[src/rtl/clock_div_seq.sv]
// rtl/clock_div_seq.sv - lock-qualified reset sequencer with NCH programmable clock-enable dividers
// Optional feature macro: CLOCK_DIV_SEQ_LOSS_CNT_EN (saturating lock-loss event counter)
module clock_div_seq #(
  parameter int NCH         = 2,
  parameter int DW          = 8,
  parameter int DEF_DIV     = 4,
  parameter int LOCK_WAIT   = 1024,
  parameter int SYNC_STAGES = 2
) (
  input  logic              clk,
  input  logic              rstn,
  input  logic              locked_in,
  input  logic [NCH*DW-1:0] div_cfg,
  input  logic              cfg_load,
  output logic [NCH-1:0]    ce_out,
  output logic              ready,
  output logic              rst_out_n,
  output logic [1:0]        state,
  output logic [7:0]        loss_cnt
);

  localparam int            CW        = (LOCK_WAIT > 2) ? $clog2(LOCK_WAIT) : 1;
  localparam logic [CW-1:0] STAB_LAST = CW'(LOCK_WAIT - 1);
  localparam logic [DW-1:0] DEF_R     = DW'(DEF_DIV);

  typedef enum logic [1:0] {
    WAIT_LOCK = 2'd0,
    STABLE    = 2'd1,
    RUN       = 2'd2,
    LOST      = 2'd3
  } state_t;

  state_t                 state_q, state_d;
  logic [SYNC_STAGES-1:0] sync_q;
  logic                   lock_s;
  logic [CW-1:0]          stab_q, stab_d;
  logic [DW-1:0]          cnt_q [NCH];
  logic [DW-1:0]          act_q [NCH];
  logic [DW-1:0]          shd_q [NCH];
  logic [NCH-1:0]         wrap;
  logic                   run_now, run_next;

  assign lock_s = sync_q[SYNC_STAGES-1];

  // Bring the asynchronous lock flag into the clk domain.
  always_ff @(posedge clk) begin
    if (!rstn) sync_q <= '0;
    else       sync_q <= {sync_q[SYNC_STAGES-2:0], locked_in};
  end

  // State and stability-counter registers.
  always_ff @(posedge clk) begin
    if (!rstn) begin
      state_q <= WAIT_LOCK;
      stab_q  <= '0;
    end else begin
      state_q <= state_d;
      stab_q  <= stab_d;
    end
  end

  // Lock qualification: LOCK_WAIT consecutive locked cycles in STABLE before RUN.
  always_comb begin
    state_d = state_q;
    stab_d  = stab_q;
    case (state_q)
      WAIT_LOCK: begin
        if (lock_s) begin
          state_d = STABLE;
          stab_d  = '0;
        end
      end
      STABLE: begin
        if (!lock_s)                 state_d = WAIT_LOCK;
        else if (stab_q == STAB_LAST) state_d = RUN;
        else                         stab_d  = stab_q + CW'(1);
      end
      RUN:     if (!lock_s) state_d = LOST;
      LOST:    state_d = WAIT_LOCK;
      default: state_d = WAIT_LOCK;
    endcase
  end

  // Downstream reset is held asserted (low) whenever the sequencer is not in RUN.
  assign run_now   = (state_q == RUN);
  assign run_next  = (state_d == RUN);
  assign ready     = run_now;
  assign rst_out_n = run_now;
  assign state     = state_q;

  // A channel pulses in the last count of its period; disabled channels never pulse.
  always_comb begin
    wrap = '0;
    for (int i = 0; i < NCH; i++) begin
      wrap[i] = run_now && (act_q[i] != '0) && (cnt_q[i] == act_q[i] - DW'(1));
    end
  end

  assign ce_out = wrap;

  // Divider counters: cleared outside RUN and on the cycle RUN is left, ratio swaps only at wrap.
  always_ff @(posedge clk) begin
    if (!rstn) begin
      for (int i = 0; i < NCH; i++) begin
        cnt_q[i] <= '0;
        act_q[i] <= DEF_R;
        shd_q[i] <= DEF_R;
      end
    end else begin
      for (int i = 0; i < NCH; i++) begin
        if (cfg_load) shd_q[i] <= div_cfg[i*DW +: DW];
        if (!run_now || (act_q[i] == '0) || wrap[i]) act_q[i] <= shd_q[i];
        if (!run_now || !run_next || (act_q[i] == '0) || wrap[i]) cnt_q[i] <= '0;
        else                                                      cnt_q[i] <= cnt_q[i] + DW'(1);
      end
    end
  end

`ifdef CLOCK_DIV_SEQ_LOSS_CNT_EN
  logic [7:0] loss_q;

  // Count each RUN->LOST transition, sticking at 255.
  always_ff @(posedge clk) begin
    if (!rstn)                                                         loss_q <= '0;
    else if (state_d == LOST && state_q != LOST && loss_q != 8'hFF)    loss_q <= loss_q + 8'd1;
  end

  assign loss_cnt = loss_q;
`else
  assign loss_cnt = 8'd0;
`endif

endmodule

[config.mk]
export PLATFORM = asap7
export DESIGN_NAME = clock_div_seq
export DESIGN_NICKNAME = d
export VERILOG_FILES = /design/src/rtl/clock_div_seq.sv
export SDC_FILE = /design/constraint.sdc
export NUM_CORES = 1
export LEC_CHECK = 0
export ABC_AREA = 1
export BUFFER_PORTS_ARGS = -buffer_cell BUFx2_ASAP7_75t_R
export CORE_MARGIN = 1.5
export CORE_UTILIZATION = 40
export CORNER = TC
export CTS_BUF_LIST = BUFx2_ASAP7_75t_R BUFx4_ASAP7_75t_R BUFx8_ASAP7_75t_R
export CTS_CLUSTER_SIZE = 14
export DETAILED_ROUTE_END_ITERATION = 6
export GPL_ROUTABILITY_DRIVEN = 0
export SLEW_MARGIN = 20
export SYNTH_ARGS = -nofsm -noshare
export SYNTH_HDL_FRONTEND = slang
export SYNTH_SLANG_ARGS = --single-unit
[constraint.sdc]
# times in ps, capacitances in fF
create_clock -name clk -period 360 [get_ports clk]
set_clock_uncertainty 15 [all_clocks]
set_input_delay 90 -clock clk [delete_from_list [all_inputs] [get_ports clk]]
set_output_delay 90 -clock clk [all_outputs]
set_load 1 [all_outputs]
### Yosys cells after proc, flatten, opt, wreduce, memory -nomap -nowiden

Memories as Yosys holds them, arrays and structs flattened.
Cells that the tools add are included.

* output and inout bits: 14
* word-level logic and storage cells: 90
* bits in writable memories: 48
* register bits: 14
* memories kept: 3

Memory list
* act_q: words 2, width 8, rd ports 2, clocked after Yosys merged registers in 0, wr ports 2, line 38 `logic [DW-1:0] act_q [NCH];`
* cnt_q: words 2, width 8, rd ports 2, clocked after Yosys merged registers in 0, wr ports 2, line 37 `logic [DW-1:0] cnt_q [NCH];`
* shd_q: words 2, width 8, rd ports 2, clocked after Yosys merged registers in 0, wr ports 2, line 39 `logic [DW-1:0] shd_q [NCH];`

* muxes and demuxes: 39
* equality and inequality tests: 10
* bitwise operators: 8
* reduce and logical (&&, ||, !) cells: 22
* $add $sub $neg: 5

Operator list (number)
* $mux 8: 8
* $mux 10: 3
* $mux 1: 22
* $pmux 10 s2: 1
* $add 8x1->8 const B: 2
* $eq 8x8->1: 2
* $logic_not 8->1: 2
* $reduce_bool 8->1: 2
* $sub 8x1->8 const B: 2
* $add 10x1->10 const B: 1
* $eq 10x10->1 const B: 1
* $logic_or 1x1->1: 9
* $mux 2: 4
* $or 1x1->1: 8
* $pmux 2 s4: 1
* $eq 2x2->1 const B: 3
* $ne 2x2->1 const B: 3
* $logic_and 1x1->1: 4
* $reduce_and 4->1: 1
* $eq 2x1->1 const B: 1
* $logic_not 1->1: 2
* $logic_not 2->1: 1
* $reduce_bool 2->1: 1

### Longest topological paths before layout

Gate-level depths: netlist of run 1.

* depth after elaboration: 14
* depth in mapped cells: 11
* gate-level depth less buffers: 11

### Worst setup path after synthesis of run 1

No wires, ideal clock.

* path type: reg2out
* start: mem act_q[0][1]
* end: out ce_out[0]
* buffers on the path: 0
* slack: 20.2 ps
* arrival time: 234.8 ps
* cell stages (with the launch flop): 9
* cell sequence: DFFHQNx1 > NAND2x2 > NOR2x2 > NAND2x2 > NAND2x1 > AOI21x1 > NOR2x1 > NOR2x1 > AND3x1

RTL lines
* from (decl): line 38
* to (decl): line 15 `output logic [NCH-1:0] ce_out,`

==> results of run 1 <==
[sequential cells by signal (all words and copies together), names as in the netlist]
name,flops
act_q,16
cnt_q,16
shd_q,16
stab_q,10
state,2
sync_q,2
[critical path, stage by stage (launching register included)]
cell	delay (ps)
DFFHQNx1	63
NAND2x2	29
NOR3x1	33
NAND2x1	33
NOR2x1	19
OAI21x1	16
NOR2x1	17
AND3x1	20
BUFx3	17
[stage by stage]
stage / power [uW] / setup WS (ps) / std cells / hold WS, ps
detailed placement: 270 / 7.45 / 523 / 35.6
floorplan: 262 / 20.2 / 411 / 33.9
global placement: 270 / 8.88 / 523 / 35.5
CTS: 421 / -61.7 / 551 / 29.3
global route: 430 / -75.6 / 550 / 25.6
finish: 417 / -58.5 / 550 / 31.1
[report_power, final]
group          switching [uW]  total [uW]  internal (uW)
logic                    28.7        52.0           23.3
registers                4.41         213            209
clock network            73.6         151           77.7
total                     107         417            310
[cell usage after synthesis]
cell type	number	area share (%)
OR2x2	2	0.34
OAI21x1	15	3.4
OR3x1	1	0.17
AND3x1	10	1.7
XOR2x2	24	7.6
NOR2x1	40	6.9
XNOR2x1	1	0.34
INVx4	1	0.17
BUFx2	16	2.3
NAND2x2	6	1.7
BUFx6f	1	0.29
AO22x1	14	3.6
TIELOx1	1	0.086
XNOR2x2	1	0.32
AO21x1	8	1.4
INVx1	65	5.6
AND2x2	16	2.8
DFFHQNx1	62	36
NAND2x1	52	9.0
OA21x2	5	1.0
AOI221x1	1	0.40
OR4x1	3	0.60
AND3x2	2	0.40
AOI21x1	25	5.7
AND4x1	8	1.6
NAND3x1	5	1.6
NOR2x2	2	0.57
BUFx3	1	0.17
AOI22x1	1	0.29
OAI22x1	13	3.7
NOR3x1	2	0.63
[worst max path at each step]
stage,endpoint,depth (start not counted)
final,ce_out[0],8
after global routing,ce_out[0],8
after CTS,ce_out[0],9
after detailed placement,ce_out[0],9
after global placement,ce_out[0],9
after floorplan,ce_out[0],8
[metal layers]
metal / vias up / wire (um) / track usage [%]
M2: 1685 / 345 / 11.2
M7: - / 0 / 0
M3: 107 / 371 / 9.56
M6: 0 / 0 / 0
M4: 27 / 52 / 2.05
M5: 0 / 26 / 2.22
M1: 1393 / - / -
[logic make-up after synthesis]
group / synth area share (%)
AOI/OAI and AO/OA: 19.6
xor gates and xnor gates: 8.24
buffers and inverters: 8.52
DFF: 35.6
other: 0.0861
and+or+nand+nor: 28.0
[repair_timing]
action,CTS,global route
gates resized for setup,7,1
setup buffers,12,4
setup endpoints to repair,2,19
hold endpoints to repair,0,0
pin swaps,18,11
[cell type report]
type	instances	area (um^2)
well taps	82	2.39
clock inverters	3	0.204
flip-flops and latches	62	18.1
clock buffers	13	1.52
fillers	681	65.2
inverters	66	2.93
repair buffers	59	5.06
tie cells	8	0.350
multi-input cells	257	28.6
==> results.yml, run 1 <==
cts:
  clockBufferDepth: 2
  clkSlewWorstSetupHoldPaths_ps: 23
  tritoncts: "built"
  h-tree-depth: 3
  clock-sinks: 62
  cts_buffers: 9
  clk_latency_ps: 63
  clock-root-buffer: "BUFx4"
  cts_hold_buffers: 0
power:
  ir_drop_mv: 2.54
  leakage_uw: 0.0538
  p_per_area_mw_per_mm2: 7050
finish:
  final_common_cell: "INVx1"
  post-route-cell-area_um2: 59.1
  drive_gt1_share_pct: 29.5
  area_growth_pct: 16.4
  final_core_util_pct: 47.5
  nets: 483
  final_cell_mix: "INVx1, DFFHQNx1, NAND2x1"
  n_antenna_cell: 0
floorplan:
  die_h_um: 14.3
  rows: 41
  initial_utilization_pct: 40.9
  die_x_um: 14.3
  core-area_um2: 124
  pin_count: 34
  die_area_um2: 204
worst_setup_path:
  reg2regPathDepth: 10
  r2r_start: "act_q[0][2]$_SDFFCE_PN1P_"
  crit_fanout: 5
  timing.rr.end: "act_q[0][1]$_SDFFCE_PN0P_"
  crit_required_ps: 255
  reg2reg_setup_slack_ps: 15
  critPathKind: "flip-flop to output port"
  crit_path_start_kind: "flip-flop"
  end_kind: "output port"
  critPathLaunch: "act_q[0][2]$_SDFFCE_PN1P_"
  cp.arrival_ps: 314
sta:
  min_period_over_period_pct: 116
  tightest_slew_ps: 86.3
  hold_viol_final: 0
  relSlewSlack_pct: 73.0
  max_freq_mhz: 2390
  setup_ws_ps: -58.5
  finalSetupTns_ps: -106
  rsz0062_at_grt: "true"
  finalWorstPathRequiredPeriod_ps: 419
  setup_violations: 2
  drv_slew: 0
synthesis:
  ys.warnings.count: 1
  syn-cell-area_um2: 50.8
  ys_types: 31
  synthCells: 404
  ys_seq_elements: 62
  syn_area_per_cell_um2: 0.126
  synth_seq_area_share_pct: 35.6
drt:
  drtIter0Drc: 18
  wl_per_cell_um: 1.45
  num_vias: 3212
  ant_nets: 0
  firstDrtPassIters: 2
  routed_wl_um: 795
  avgViaCountPerCell: 5.84
  post-route-drc-count: 0
global_route:
  grt_overflow: 0
  grt_max_degree: 23
  grt_pass1_vias: 3064
  track_usage_pct: 5.10
  grt_pass1_wl_mm: 1.37
placement:
  io_buffers: 25
  dpl.hpwl_um: 633
  placed_area_um2: 56.0
job:
  cap_violations: 0
worst_hold_path:
  min-delay-start: "locked_in"
  worstHoldEndpoint: "sync_q[0]$_SDFF_PN0_"
  min_path_cells: 2
  min_path_type: "input pin to flip-flop"
outcome:
  status: "complete, but fails checks"
  violations: "negative setup slack"
Note: power is estimated with default switching activity, not from simulation.
==> run 2: changes to the inputs <==
==> constraint.sdc (replaced) <==
# times in ps, capacitances in fF
create_clock -name clk -period 440 [get_ports clk]
set_clock_uncertainty 15 [all_clocks]
set_input_delay 110 -clock clk [delete_from_list [all_inputs] [get_ports clk]]
set_output_delay 110 -clock clk [all_outputs]
set_load 1 [all_outputs]
==> run 2 against run 1 <==
The flow now finishes without violations. Sequential share of layout area grew 0.51 points. Cell area down 1.6%. First-iteration DRC count increased by 94%. Die area is the same. Critical path type unchanged. Critical endpoint unchanged.
==> results.yml, run 2 (synthesized netlist as in run 1, its figures left out) <==
finish:
  final_common_cell: "INVx1"
  n_antenna_cell: 0
  reg_top3: "act_q (16), cnt_q (16), shd_q (16)"
  area_growth_pct: 14.6
  final_cell_mix: "INVx1, DFFHQNx1, NAND2x1"
  drive_gt1_share_pct: 28.9
  nets: 476
cts:
  clockBufferDepth: 2
  clock-sinks: 62
  clkSlewWorstSetupHoldPaths_ps: 21
  clock-root-buffer: "BUFx4"
  tritoncts: "built"
  clk_latency_ps: 61
  cts_buffers: 9
  h-tree-depth: 3
  cts_hold_buffers: 0
outcome:
  status: "completed"
placement:
  io_buffers: 25
  dpl.hpwl_um: 594
sta:
  holdWs_ps: 34.8
  min_period_over_period_pct: 99.3
  rsz0062_at_grt: "true"
  relSlewSlack_pct: 62.7
  setup_violations: 0
  tightest_slew_ps: 119
  hold_viol_final: 0
  max_freq_mhz: 2290
  finalWorstPathRequiredPeriod_ps: 437
  drv_slew: 0
  finalSetupTns_ps: 0
floorplan:
  pin_count: 34
  die_x_um: 14.3
  die_h_um: 14.3
  die_area_um2: 204
  rows: 41
  core-area_um2: 124
  initial_utilization_pct: 40.9
power:
  totalPowerFinal_uw: 335
  leakage_uw: 0.0516
  ir_drop_mv: 2.48
  p_per_area_mw_per_mm2: 5760
worst_setup_path:
  cp.arrival_ps: 312
  crit_fanout: 6
  crit_path_start_kind: "flip-flop"
  crit_required_ps: 315
  end_kind: "output port"
  critPathKind: "flip-flop to output port"
global_route:
  grt_pass1_wl_mm: 1.33
  grt_pass1_vias: 3069
  grt_overflow: 0
  grt_max_degree: 19
  track_usage_pct: 4.80
drt:
  drtIter0Drc: 35
  firstDrtPassIters: 3
  num_vias: 3191
  routed_wl_um: 780
  avgViaCountPerCell: 5.88
  wl_per_cell_um: 1.44
  ant_nets: 0
  post-route-drc-count: 0
worst_hold_path:
  min_path_type: "flip-flop to flip-flop"
job:
  cap_violations: 0
-- run 2: power breakdown --
group	total (uW)	switching [uW]	internal, uW
clock network	119	60.0	58.7
logic	41.5	23.0	18.5
registers	175	3.98	171
total	335	86.9	248
-- run 2: worst paths after layout --
path,start,to,slack (ps),cells after the start
worst max-delay path,act_q[0][1]$_SDFFCE_PN0P_,ce_out[0],3,8
worst min-delay path,sync_q[0]$_SDFF_PN0_,sync_q[1]$_SDFF_PN0_,35,1
worst max register to register,stab_q[0]$_SDFFE_PN0P_,stab_q[6]$_SDFFE_PN0P_,67,10
worst min register to register,sync_q[0]$_SDFF_PN0_,sync_q[1]$_SDFF_PN0_,35,1
-- run 2: worst max-delay path, stage by stage (launching register included) --
cell,delay [ps]
DFFHQNx1,63
NAND2x2,29
NOR2x2,24
NAND2x2,27
NOR2x1,20
AO21x1,33
INVx2,12
AND3x1,25
BUFx3,18
-- run 2: through the flow --
| stage | utilization, % | cell area, um^2 | std cells | setup WS [ps] |
|---|---|---|---|---|
| 2_1_floorplan | - | 51.1 | 411 | 80.2 |
| 3_3_place_gp | 43.6 | 54.2 | 503 | 53.6 |
| 3_5_place_dp | 43.6 | 54.2 | 503 | 51.6 |
| 4_1_cts | 45.5 | 56.6 | 528 | -0.943 |
| 5_1_grt | 46.8 | 58.2 | 543 | -13.3 |
| 6_report | 46.8 | 58.2 | 543 | 2.93 |
-- run 2: repair_timing --
action	CTS	global route
gates cloned	0	0
pin swaps	3	10
setup buffers	9	15
setup endpoints to repair	2	2
gates resized for setup	0	7
-- run 2: per-layer routing --
layer / wire length, um / GRT usage [%] / vias up
M7: 0 / 0 / -
M4: 45 / 1.86 / 21
M2: 346 / 10.6 / 1722
M6: 0 / 0 / 0
M5: 21 / 1.89 / 0
M3: 366 / 9.16 / 69
M1: - / - / 1379
-- run 2: cell type report --
| class | instances | area, um^2 |
|---|---|---|
| inverter | 66 | 2.95 |
| clock inverter | 3 | 0.219 |
| clock buffer | 13 | 1.41 |
| timing repair buffer | 52 | 4.20 |
| tap | 82 | 2.39 |
| sequential | 62 | 18.1 |
| fill | 658 | 66.1 |
| tie | 8 | 0.350 |
| multi-input combinational | 257 | 28.6 |
